<file path="config.mk">
export PLATFORM = ihp-sg13g2
export DESIGN_NAME = booth_r4_seq_mul
export DESIGN_NICKNAME = d
export VERILOG_FILES = /design/src/rtl/booth_r4_seq_mul.sv
export SDC_FILE = /design/constraint.sdc
export NUM_CORES = 1
export LEC_CHECK = 0
export BUFFER_PORTS_ARGS = -buffer_cell sg13g2_buf_2
export CAP_MARGIN = 40
export CORE_ASPECT_RATIO = 1.5
export CORE_MARGIN = 22
export CORE_UTILIZATION = 40
export DETAILED_ROUTE_END_ITERATION = 16
export PLACE_DENSITY = 0.66
export SYNTH_ARGS = -nofsm -noshare
export SYNTH_HDL_FRONTEND = slang
export SYNTH_SLANG_ARGS = --single-unit
export TNS_END_PERCENT = 20
</file>
<file path="constraint.sdc">
create_clock -name clk -period 6.8 [get_ports clk]
set_clock_uncertainty 0.2 [all_clocks]
set_input_delay 0.34 -clock clk [delete_from_list [all_inputs] [get_ports clk]]
set_output_delay 0.34 -clock clk [all_outputs]
set_load 0.03 [all_outputs]
</file>
<file path="src/rtl/booth_r4_seq_mul.sv">
// booth_r4_seq_mul: iterative radix-4 Booth multiplier.
// Retires one Booth digit (two multiplier bits) per clock. It accepts operands
// through a valid/ready input port and returns the full 2*WIDTH-bit product
// through a valid/ready output port.
//
// Handshake semantics (both ports): a transfer happens on the rising edge
// where valid && ready are both high. A producer holds its data stable while
// valid is high and no transfer has occurred. in_ready is combinational from
// state and out_ready only, so it never depends on in_valid. out_valid and p
// hold until out_ready is seen.
module booth_r4_seq_mul #(
    parameter int WIDTH = 8
) (
    input  logic                 clk,
    input  logic                 rst_n,
    input  logic                 in_valid,
    output logic                 in_ready,
    input  logic [WIDTH-1:0]     a,
    input  logic [WIDTH-1:0]     b,
    input  logic                 signed_mode,
    output logic                 out_valid,
    input  logic                 out_ready,
    output logic [2*WIDTH-1:0]   p,
    output logic                 busy
);

    // Operand width must be even and within 4..32.
    if ((WIDTH % 2) != 0 || WIDTH < 4 || WIDTH > 32) begin : g_bad_width
        $error("booth_r4_seq_mul: WIDTH must be even and in 4..32");
    end

    localparam int ITER = WIDTH / 2 + 1;        // Booth digits per product
    localparam int AW   = 2 * WIDTH + 4;        // accumulator width
    localparam int BW   = WIDTH + 3;            // extended multiplier plus b[-1]
    localparam int CW   = $clog2(ITER);         // iteration counter width

    typedef enum logic [1:0] {
        IDLE = 2'd0,
        CALC = 2'd1,
        DONE = 2'd2
    } state_t;

    state_t          state;
    logic [AW-1:0]   acc;       // running signed sum of Booth terms
    logic [AW-1:0]   mcand;     // multiplicand, pre-shifted by 2i for digit i
    logic [BW-1:0]   bq;        // multiplier window; bq[2:0] is the current digit
    logic [CW-1:0]   cnt;       // digit index i

    logic            accept;
    logic [AW-1:0]   mcand_init;
    logic [BW-1:0]   bq_init;
    logic [AW-1:0]   term;
    logic [AW-1:0]   acc_next;
    logic            last_iter;

    assign in_ready  = (state == IDLE) || (state == DONE && out_ready);
    assign accept    = in_valid && in_ready;
    assign last_iter = (cnt == CW'(ITER - 1));

    // Extend operands on capture. The signedness is folded into the extension
    // bits here, so later changes on signed_mode cannot affect this product.
    assign mcand_init = {{(AW-WIDTH){signed_mode & a[WIDTH-1]}}, a};
    assign bq_init    = {{2{signed_mode & b[WIDTH-1]}}, b, 1'b0};

    // Booth digit decode: select 0, +-A or +-2A from the current 3-bit window.
    always_comb begin
        term = '0;
        case (bq[2:0])
            3'b001, 3'b010: term = mcand;
            3'b011:         term = mcand << 1;
            3'b100:         term = -(mcand << 1);
            3'b101, 3'b110: term = -mcand;
            default:        term = '0;
        endcase
    end

    assign acc_next = acc + term;

    // Control FSM and datapath registers; all outputs except in_ready registered.
    always_ff @(posedge clk or negedge rst_n) begin
        if (!rst_n) begin
            state     <= IDLE;
            acc       <= '0;
            mcand     <= '0;
            bq        <= '0;
            cnt       <= '0;
            p         <= '0;
            out_valid <= 1'b0;
            busy      <= 1'b0;
        end else begin
            case (state)
                IDLE: begin
                    if (accept) begin
                        acc   <= '0;
                        cnt   <= '0;
                        mcand <= mcand_init;
                        bq    <= bq_init;
                        busy  <= 1'b1;
                        state <= CALC;
                    end
                end
                CALC: begin
                    acc   <= acc_next;
                    mcand <= mcand << 2;
                    bq    <= {{2{bq[BW-1]}}, bq[BW-1:2]};
                    cnt   <= cnt + 1'b1;
                    if (last_iter) begin
                        p         <= acc_next[2*WIDTH-1:0];
                        out_valid <= 1'b1;
                        busy      <= 1'b0;
                        state     <= DONE;
                    end
                end
                DONE: begin
                    if (out_ready) begin
                        out_valid <= 1'b0;
                        if (in_valid) begin
                            // Hand-off and new accept on the same edge.
                            acc   <= '0;
                            cnt   <= '0;
                            mcand <= mcand_init;
                            bq    <= bq_init;
                            busy  <= 1'b1;
                            state <= CALC;
                        end else begin
                            state <= IDLE;
                        end
                    end
                end
                default: begin
                    state     <= IDLE;
                    out_valid <= 1'b0;
                    busy      <= 1'b0;
                end
            endcase
        end
    end

endmodule

</file>
# Word-level counts from Yosys, hierarchy flattened
# Index checks and enable logic that the tools add are counted.
# Widths: inputs -> output; s select.
[totals]
ff_bits = 74
inputBits = 21
out_inout_bits = 19
word_cells = 74
[op_classes]
n_addsub = 4
eq_ne = 13
mux = 30
n_bitwise = 4
n_reduce_logical = 14
[ops]
columns = ["operator", "n"]
rows = [
  ["$mux 20", 6],
  ["$pmux 20 s3", 2],
  ["$pmux 20 s4", 1],
  ["$neg 20->20", 2],
  ["$mux 11", 3],
  ["$pmux 11 s3", 1],
  ["$add 20x20->20", 1],
  ["$eq 3x3->1 const B", 4],
  ["$mux 3", 3],
  ["$pmux 3 s3", 1],
  ["$ne 2x2->1 const B", 4],
  ["$reduce_and 4->1", 2],
  ["$mux 1", 7],
  ["$eq 3x2->1 const B", 2],
  ["$mux 2", 3],
  ["$pmux 1 s3", 2],
  ["$pmux 2 s3", 1],
  ["$reduce_and 3->1", 2],
  ["$reduce_and 5->1", 1],
  ["$reduce_or 2->1", 2],
  ["$add 3x1->3 const B", 1],
  ["$eq 3x1->1 const B", 1],
  ["$reduce_bool 3->1", 1],
  ["$and 1x1->1", 2],
  ["other kinds (8)", 10],
]

# Longest topological paths before layout
# Gate-level depths: netlist of run 1.
[logic_depth]
depth_word = 6
depth_mapped = 17
depth_no_buf = 14

# Worst setup path after synthesis of run 1
# No wires, ideal clock.
[synth_path]
path_type = "flip-flop to flip-flop"
startpoint = "register mcand[2]"
endpoint = "register acc[14]"
setup_time_ns = 0.118
arrival_time_ns = 2.206
required_time_ns = 6.482
slack_ns = 4.276
stages_incl_launch_ff = 17
path_buffers = 2
synth_period_minus_slack_ns = 2.524
cell_sequence = "dfrbpq_1 > buf_4 > nor4_2 > nand4_1 > buf_1 > or2_1 > xor2_1 > a21o_1 > a221oi_1 > a21oi_2 > or3_1 > nor4_1 > nor4_2 > nor3_1 > xnor2_1 > and2_1 > mux2_1"
[synth_between]
elab_chain_len = 4
word_cells_on_any_way = 5
classes_between = "add/sub (3); mux (2)"
[synth_lines]
columns = ["item", "line_no", "source"]
rows = [
  ["start: declaration", "45", "logic [AW-1:0] mcand;"],
  ["start signal: assignment", "96", "mcand <= mcand_init;"],
  ["start signal: assignment", "104", "mcand <= mcand << 2;"],
  ["start signal: assignment", "121", "mcand <= mcand_init;"],
  ["$neg 20->20 (on tied branches)", "72, 71", ""],
  ["$pmux 20 s4 *", "68", "case (bq[2:0])"],
  ["$add 20x20->20 *", "77", "assign acc_next = acc + term;"],
  ["$pmux 20 s3 *", "91", "case (state)"],
  ["end signal: assignment", "103", "acc <= acc_next;"],
  ["end: declaration", "44", "logic [AW-1:0] acc;"],
]
# Mark *: on every way between the ends. The rest lies on a longest branch, timed or not.
# A chain may end at the register's enable or synchronous reset.

# Worst setup path in the final report of run 1
[layout_path]
startpoint = "register mcand[1]"
endpoint = "register acc[14]"
# Same word-level chain as after synthesis.

==> metrics, run 1 <==
largest net degree at the start of global routing=17; origin of the worst setup path=mcand[1]; Worst Path Arrival=around 3.3 ns; crit path time final=3.311 ns; mean area per synthesized cell=about 13 sq um; flops & latches, synth=66; clk slew on worst S/H paths=approximately 0.03 ns; Synth-to-Final Area Change=13.19%; post-synthesis cell count=roughly 660; DRC=0; # port buffers=39; GRT Total Usage=6.268%; Synth top cells by count=o21ai_1 (88), nand2_1 (80), a21oi_1 (66), dfrbpq_1 (66), buf_1 (53); Max Cap Viol=0; final WL=17030 um; mapped cell area=8911 sq um; DRT antenna net count=0; critical path capture point type=flip-flop; clock root buffer=buf_8; main area contributors after synthesis=dfrbpq_1 (36%), o21ai_1 (9.0%), a21oi_1 (6.7%); status=finished, violations left; distinct cell type count after synthesis=32; placed cell count=between 700 and 800; Hold Crit Class=input pin to flip-flop; Remaining Overflow, GRT=0; Via density=6.422; R2R depth=16; Yosys top cell by area=dfrbpq_1; Fin Setup TNS=0 ns; RSZ-0062 raised after global routing=false; core area=22030 sq um; Worst slew margin=83.41%; global-route wire length before repair=between 20000 and 30000 um; die area=37620 sq um; most common cell in the netlist=o21ai_1; Critical Path Start Type=flip-flop; RePlAce Congestion=0.5061; Finished Core Util=roughly 46%; worst setup margin=between 3 and 4 ns; FF-to-FF End=acc[14]; die height=approximately 230 um; effective utilization at floorplan=40.44%; Via Count=4733; syn nets=around 700; I/O Pins=40; crit path capture=acc[14]; Metal4 wire len=836 um; Clock Sinks=66; Fmax achieved=0.3020 GHz; pre-CTS setup slack=3.564 ns; vias in the first global route=4554; start of the worst register-to-register path=mcand[1]; leakage=about 800 nW; Top FF cell, synth=dfrbpq_1; PD cells=257.0 nW/um^2; First-pass DRT Iterations=5; Least-Margin Pin Slew=0.4161 ns; Metal2 wire length=9355 um; Ys Warns=1; initial antenna violation count=0; Tapcells=0; PostCTS Resize Cnt=0; worst hold margin=0.04937 ns; Metal3 WL=~6800 um; max-slew violations=0; FP Rows=48; Hold Violations, Final=0; htree depth=4; initial DRC count=between 200 and 250; Non-Filler Instances=737; hpwl dp=13220 um; FF-to-FF setup slack=3.49 ns; ant diodes=0; Bufs on Longest Clock Path=2; wire length per cell=approximately 23 um; crit-path max FO=8; CTS tree=done; die width=between 150 and 200 um; worst path required time=roughly 6.8 ns; failing checks=fanout limit; worst skew pair latency=0.30 ns; crit path kind=flip-flop to flip-flop; max-fanout violation count=1; final setup violating endpoints=0; Seq/Total Area, Yosys=about 36%; CTS Buf Count=17; Tcrit/Tclk final=roughly half; share of the synthesized area in the top cell type=36.29%; fin nets=746; Max VDD drop=7.997 mV; share of cells above drive strength 1=8.955%
[cell type report]
class / count / area (sq um)
Multi-Input combinational cell: 500 / 4973
Fill cell: 1352 / 11950
Sequential cell: 66 / 3233
Timing Repair Buffer: 111 / 894.5
Clock buffer: 17 / 749.3
Inverter: 29 / 159.7
Clock inverter: 14 / 76.20
[layer usage]
| layer | share of wire, % | track usage, % | vias to the layer above |
|---|---|---|---|
| Metal5 | 0 | 0 | - |
| Metal4 | 4.9 | 0.3389 | 0 |
| Metal3 | 40 | 8.617 | 132 |
| Metal2 | 55 | 17.27 | 2126 |
| Metal1 | - | - | 2475 |
[logic make-up (layout without fill, tap and decap cells)]
group                  count (synthesis)  count (layout)  synth area share, %
flip-flops                            66              66                36.29
buffers and inverters                 96             171                7.901
AO/OA/AOI/OAI                        205             205                22.94
multiplexers                           8               8                1.629
XOR/XNOR                              42              42                6.842
AND/OR/NAND/NOR                      245             245                24.40
[placed cells by master, fill, tap and decap left out, types with 2 or more instances in the layout]
master         count
or2_1              7
xnor2_1           29
nor4_2             3
buf_16            16
nand3b_1           6
nor2_1            32
nand3_1           29
a22oi_1           18
buf_1             70
and3_1             2
nor2b_1            8
nor3_2             3
o21ai_1           88
and4_1             2
and2_1            26
mux2_1             8
or3_1              4
nand2_1           80
dlygate4sd3_1      2
a221oi_1          15
buf_2             39
a21oi_1           66
a21o_1            15
xor2_1            13
inv_1             42
dfrbpq_1          66
nor3_1            14
nand2b_1          13
or4_1              3
a21oi_2            3
nand4_1            7
nor4_1             6
[flip-flops by register name, indices dropped and copies added, names as in the netlist]
name       cells
acc           16
p             16
bq            11
busy           1
mcand         16
cnt            3
out_valid      1
state          2
[per-stage QoR]
stage                     total power, mW  cell area, sq um
after floorplan                     1.834              8911
after global placement              2.028              9228
after detailed placement            2.085              9228
after CTS                           2.596             10050
after global routing                2.777             10090
final                               2.592             10090
[power breakdown]
part	total, mW	internal, mW	switching, mW
clock	0.503	0.358	0.145
combinational	1.23	0.491	0.740
sequential	0.859	0.762	0.0961
total	2.59	1.61	0.981
[critical path, cell delays in order (launching register included)]
cell	delay, ns
dfrbpq_1	0.20
buf_1	0.15
nor4_2	0.38
nand4_1	0.47
or2_1	0.22
xor2_1	0.11
a21o_1	0.13
a221oi_1	0.18
a21oi_2	0.06
buf_1	0.15
or3_1	0.16
nor4_1	0.15
nor4_2	0.09
nor3_1	0.14
xnor2_1	0.17
and2_1	0.13
mux2_1	0.09
[worst min path at each step]
stage / start / endpoint / cells after the start
floorplan: bq[3] / bq[1] / 2
global placement: bq[5] / bq[3] / 2
detailed placement: p[12] / p[12] / 2
CTS: a[0] / mcand[0] / 3
global route: b[1] / bq[2] / 3
finish: b[1] / bq[2] / 3
[what timing repair did]
action,in CTS,in global routing
setup buffers,0,0
hold buffers,0,2
endpoints found under the hold margin,0,2
(Power assumes the default switching activity.)
==> run 2, diff against run 1 <==
--- a/config.mk
+++ b/config.mk
@@ -5,13 +5,14 @@
 export SDC_FILE = /design/constraint.sdc
 export NUM_CORES = 1
 export LEC_CHECK = 0
+export ABC_AREA = 1
 export BUFFER_PORTS_ARGS = -buffer_cell sg13g2_buf_2
 export CAP_MARGIN = 40
 export CORE_ASPECT_RATIO = 1.5
 export CORE_MARGIN = 22
 export CORE_UTILIZATION = 40
 export DETAILED_ROUTE_END_ITERATION = 16
-export PLACE_DENSITY = 0.66
+export PLACE_DENSITY = 0.7
 export SYNTH_ARGS = -nofsm -noshare
 export SYNTH_HDL_FRONTEND = slang
 export SYNTH_SLANG_ARGS = --single-unit
==> constraint.sdc (replaced) <==
create_clock -name clk -period 2.97 [get_ports clk]
set_clock_uncertainty 0.2 [all_clocks]
set_input_delay 0.1485 -clock clk [delete_from_list [all_inputs] [get_ports clk]]
set_output_delay 0.1485 -clock clk [all_outputs]
set_load 0.03 [all_outputs]
==> metrics, run 2 <==
I/O Pins=40; crit path kind=flip-flop to flip-flop; share of cells above drive strength 1=15.38%; Worst Path Arrival=between 2 and 2.5 ns; Worst slew margin=83.23%; vias in the first global route=3527; die width=~150 um; Tcrit/Tclk final=between 80% and 90%; Buf+Inv Stages, Crit Path=2; FF-to-FF End=acc[15]; Yosys top cell by area=dfrbpq_1; most common cell after layout, fill and taps aside=nand2_1; fin nets=594; most frequent cells in the layout=nand2_1 (105), dfrbpq_1 (66), inv_1 (54), o21ai_1 (42), buf_2 (39); Bufs on Longest Clock Path=2; worst path required time=2.94 ns; worst skew pair latency=0.29 ns; most common cell in the netlist=nand2_1; wire length per cell=21.74 um; post-synthesis cell count=484; die height=~210 um; Least-Margin Pin Slew=around 0.42 ns; CTS Buf Count=17; status=finished, violations left; ant diodes=0; effective utilization at floorplan=41.09%; hold path cells=2; Largest regs=acc x16, mcand x16, p x16; critical path's top delay family=simple AND/OR/NAND/NOR gates; Synth-to-Final Area Change=21.69%; start of the worst register-to-register path=bq[0]; largest net degree at the start of global routing=17; RePlAce Congestion=0.5108; RSZ-0062 raised after global routing=false; crit path time final=2.506 ns; Critical Path Start Type=flip-flop; Via Count=3452; Setup Fix Bufs, Post-CTS=0; Slowest-stage cell, CP=dfrbpq_1; die area=31570 sq um; syn nets=505; CTS tree=done; max-slew violations=0; final WL=around 13000 um; Worst path max stage delay=between 0.2 and 0.25 ns; Seq/Total Area, Yosys=between 40% and 50%; DRC=0; Critical Path Stages=25; core area=17220 sq um; failing checks=fanout limit; # port buffers=39; Worst Min Path Start=p[7]; crit-path most repeated cell=nand2_2; Via density=5.901; Max Cap Viol=0; Hold Violations, Final=0; Filler Cell Count=985; Ys Warns=1; clk slew on worst S/H paths=about 0.03 ns; max-fanout violation count=1; mean area per synthesized cell=14.62 sq um; GRT Total Usage=5.797%; Fin Setup TNS=0 ns; Synth top cells by count=nand2_1 (105), dfrbpq_1 (66), o21ai_1 (42); initial DRC count=roughly 150; Hold Path End=p[7]; htree depth=4; Top FF cell, synth=dfrbpq_1; global-route wire length before repair=20970 um; pre-CTS setup slack=approximately 0.47 ns; main area contributors after synthesis=dfrbpq_1 (46%), nand2_1 (11%), o21ai_1 (5.4%); distinct cell type count after synthesis=32; FF-to-FF setup slack=0.46 ns; worst setup margin=0.4639 ns; mapped cell area=~7000 sq um; First-pass DRT Iterations=4; Tapcells=0; share of the synthesized area in the top cell type=between 40% and 50%; DRT antenna net count=0; FP Rows=42; flops & latches, synth=66; crit-path max FO=5; Clock Sinks=66; initial antenna violation count=0; Fmax achieved=0.3990 GHz; Hold Crit Class=flip-flop to flip-flop; Remaining Overflow, GRT=0; critical path capture point type=flip-flop; R2R depth=25; hpwl dp=10040 um; final setup violating endpoints=0; clock root buffer=buf_8
==> run 2: cell types whose count changed after synthesis, sizes merged, moves of 14 or more <==
cell / delta
o21ai: -46
and2: -24
nand2: +44
inv: +14
buf: -41
a21oi: -55
==> run 2: final cells by class <==
cell class / instances / area, sq um / share of cell area (%)
Clock buffer: 17 / 749.3 / 8.702
Clock inverter: 14 / 76.20 / 0.8850
Inverter: 43 / 254.0 / 2.950
Multi-Input combinational cell: 349 / 3333 / 38.71
Sequential cell: 66 / 3233 / 37.55
Timing Repair Buffer: 96 / 965.3 / 11.21
==> run 2: repair_timing <==
item,4_1_cts,5_1_grt
endpoints found under the hold margin,32,0
endpoints found under the setup margin,0,0
gates resized for setup,0,0
hold buffers,21,0
==> run 2: how the worst max path moves through the flow <==
stage,start,to,slack [ns]
after floorplan,mcand[1],p[15],0.79
after global placement,bq[2],p[15],0.56
after detailed placement,bq[0],acc[15],0.47
after CTS,bq[0],p[15],0.47
after global routing,bq[0],acc[15],0.20
final,bq[0],acc[15],0.46
==> run 2: kinds of logic after synthesis <==
logic type / after synthesis / share of synthesized area, %
simple gates: 230 / 27.51
buf+inv: 69 / 7.206
xor+xnor: 32 / 6.564
compound gates: 85 / 12.51
flops: 66 / 45.69
mux: 2 / 0.5128
==> run 2: routing by layer <==
layer / up-vias / track usage, % / wire length (um)
Metal1: 1846 / - / -
Metal2: 1528 / 15.32 / 7056
Metal3: 76 / 8.479 / 5147
Metal4: 2 / 0.3400 / 504
Metal5: - / 0 / 6
==> run 2: tightest hold or removal path: cells and delay by family (launching register included) <==
kind / cells / cell delay (ns)
flops: 1 / 0.17
simple gates: 1 / 0.04
compound gates: 1 / 0.04
==> run 2: stage by stage <==
step	utilization, %	area [sq um]	instances	hold WS, ns
global route	50.00	8611	585	0.1063
global placement	43.22	7443	533	0.07721
floorplan	-	7076	484	0.04551
finish	50.00	8611	585	0.08614
CTS	50.00	8611	585	0.08955
detailed placement	43.22	7443	533	0.08004
Power of run 2 is left out: the tool's default activity adds up to more than one toggle a clock period on the data nets, which glitch-free logic cannot reach.
==> run 3, diff against run 2 <==
==> constraint.sdc (replaced) <==
create_clock -name clk -period 2.1 [get_ports clk]
set_clock_uncertainty 0.2 [all_clocks]
set_input_delay 0.105 -clock clk [delete_from_list [all_inputs] [get_ports clk]]
set_output_delay 0.105 -clock clk [all_outputs]
set_load 0.03 [all_outputs]
==> metrics, run 3 (synthesis gave the netlist of run 2 again) <==
status=finished, violations left; failing checks=fanout limit, setup timing; Bufs on Longest Clock Path=2; I/O Pins=40; initial DRC count=approximately 230; Metal4 wire len=925 um; CTS tree=done; Via Count=4045; share of cells above drive strength 1=between 10% and 20%; # port buffers=39; Worst path max stage delay=approximately 0.20 ns; crit-path most repeated cell=buf_1; final setup violating endpoints=16; Buf+Inv Stages, Crit Path=19; Metal2 wire length=8283 um; critical path's top delay family=buffers and inverters; Least-Margin Pin Slew=0.3920 ns; core area=17220 sq um; initial antenna violation count=0; First-pass DRT Iterations=4; global-route wire length before repair=23450 um; htree depth=4; final WL=14740 um; Hold Crit Class=input pin to asynchronous set/reset pin; RSZ-0062 raised after global routing=true; crit path time final=2.394 ns; Slowest-stage cell, CP=dfrbpq_2; Hold Violations, Final=0; Worst slew margin=between 80% and 90%; FP Rows=42; most frequent cells in the layout=buf_1 (167), nand2_1 (102), dfrbpq_1 (61), inv_1 (50), buf_2 (49); crit-path max FO=3; RePlAce Congestion=around 0.51; critical path capture point type=flip-flop; largest net degree at the start of global routing=17; Via density=5.564; Clock Sinks=66; crit path kind=flip-flop to flip-flop; clock root buffer=buf_8; GRT Total Usage=6.531%; DRC=0; Critical Path Start Type=flip-flop; hpwl dp=about 11000 um; ant diodes=0; wire length per cell=20.27 um; die width=~150 um; Critical Path Stages=26; max-slew violations=0; worst hold margin=0.01987 ns; most common cell after layout, fill and taps aside=buf_1; DRT antenna net count=0; Worst Path Arrival=2.35 ns; R2R depth=26; max-fanout violation count=1; vias in the first global route=~3.8k; Synth-to-Final Area Change=37.74%; Metal3 WL=5530 um; Tapcells=0; worst setup margin=-0.2941 ns; fin nets=around 740; Tcrit/Tclk final=114.0%; CTS Buf Count=17; die height=206.9 um; die area=31570 sq um; worst path required time=2.06 ns; Fmax achieved=between 0.4 and 0.5 GHz; clk slew on worst S/H paths=about 0.030 ns; Remaining Overflow, GRT=0; Largest regs=acc x16, mcand x16, p x16; worst skew pair latency=approximately 0.3 ns; effective utilization at floorplan=roughly two fifths; Max Cap Viol=0
-- run 3: timing repair --
item,CTS,global route
hold buffers,21,0
hold endpoints to repair,30,0
gates cloned,0,0
pin swaps,16,12
endpoints found under the setup margin,12,24
setup buffers,61,5
resized for setup,10,18
-- run 3: metrics by stage --
stage                     instances  instance area (sq um)  util (%)  setup WS [ns]  TNS [ns]
after detailed placement        620                   8098     47.02        -0.2853    -1.870
after global routing            727                   9747     56.60        -0.5411    -7.981
after floorplan                 484                   7091         -       -0.06139   -0.1927
after CTS                       733                   9732     56.51        -0.2313    -2.906
after global placement          620                   8098     47.02        -0.1756    -1.100
final                           727                   9747     56.60        -0.2941    -3.485
-- run 3: worst register-to-register path, delay by kind of cell, from the launching register on --
kind	cells	stage delay [ns]
DFF	1	0.20
and+or+nand+nor	5	0.38
AOI/OAI and AO/OA	1	0.10
buffers and inverters	19	1.26
xor gates and xnor gates	1	0.12
-- run 3: per-layer routing --
metal / vias to the layer above / global-route usage (%) / share of wire (%)
Metal1: 2133 / - / -
Metal2: 1772 / 18.55 / 56
Metal3: 140 / 8.677 / 38
Metal4: 0 / 0.2661 / 6.3
Metal5: - / 0 / 0
-- run 3: cell type report --
class / instances / area [sq um]
clock buffer: 17 / 749.3
clock inverter: 14 / 76.20
fill: 940 / 7475
inverter: 43 / 264.9
multi-input combinational: 349 / 3400
sequential: 66 / 3242
timing repair buffer: 238 / 2014
-- run 3: final timing paths --
kind	start	to	slack (ns)
hold / removal	rst_n	mcand[5]	0.02
min in group clk	p[12]	p[12]	0.08
max in group asynchronous	rst_n	bq[5]	1.24
setup / recovery	bq[1]	acc[4]	-0.29
setup reg to reg	bq[1]	acc[4]	-0.29
hold reg to reg	p[12]	p[12]	0.08
Power of run 3 is left out for the same reason.
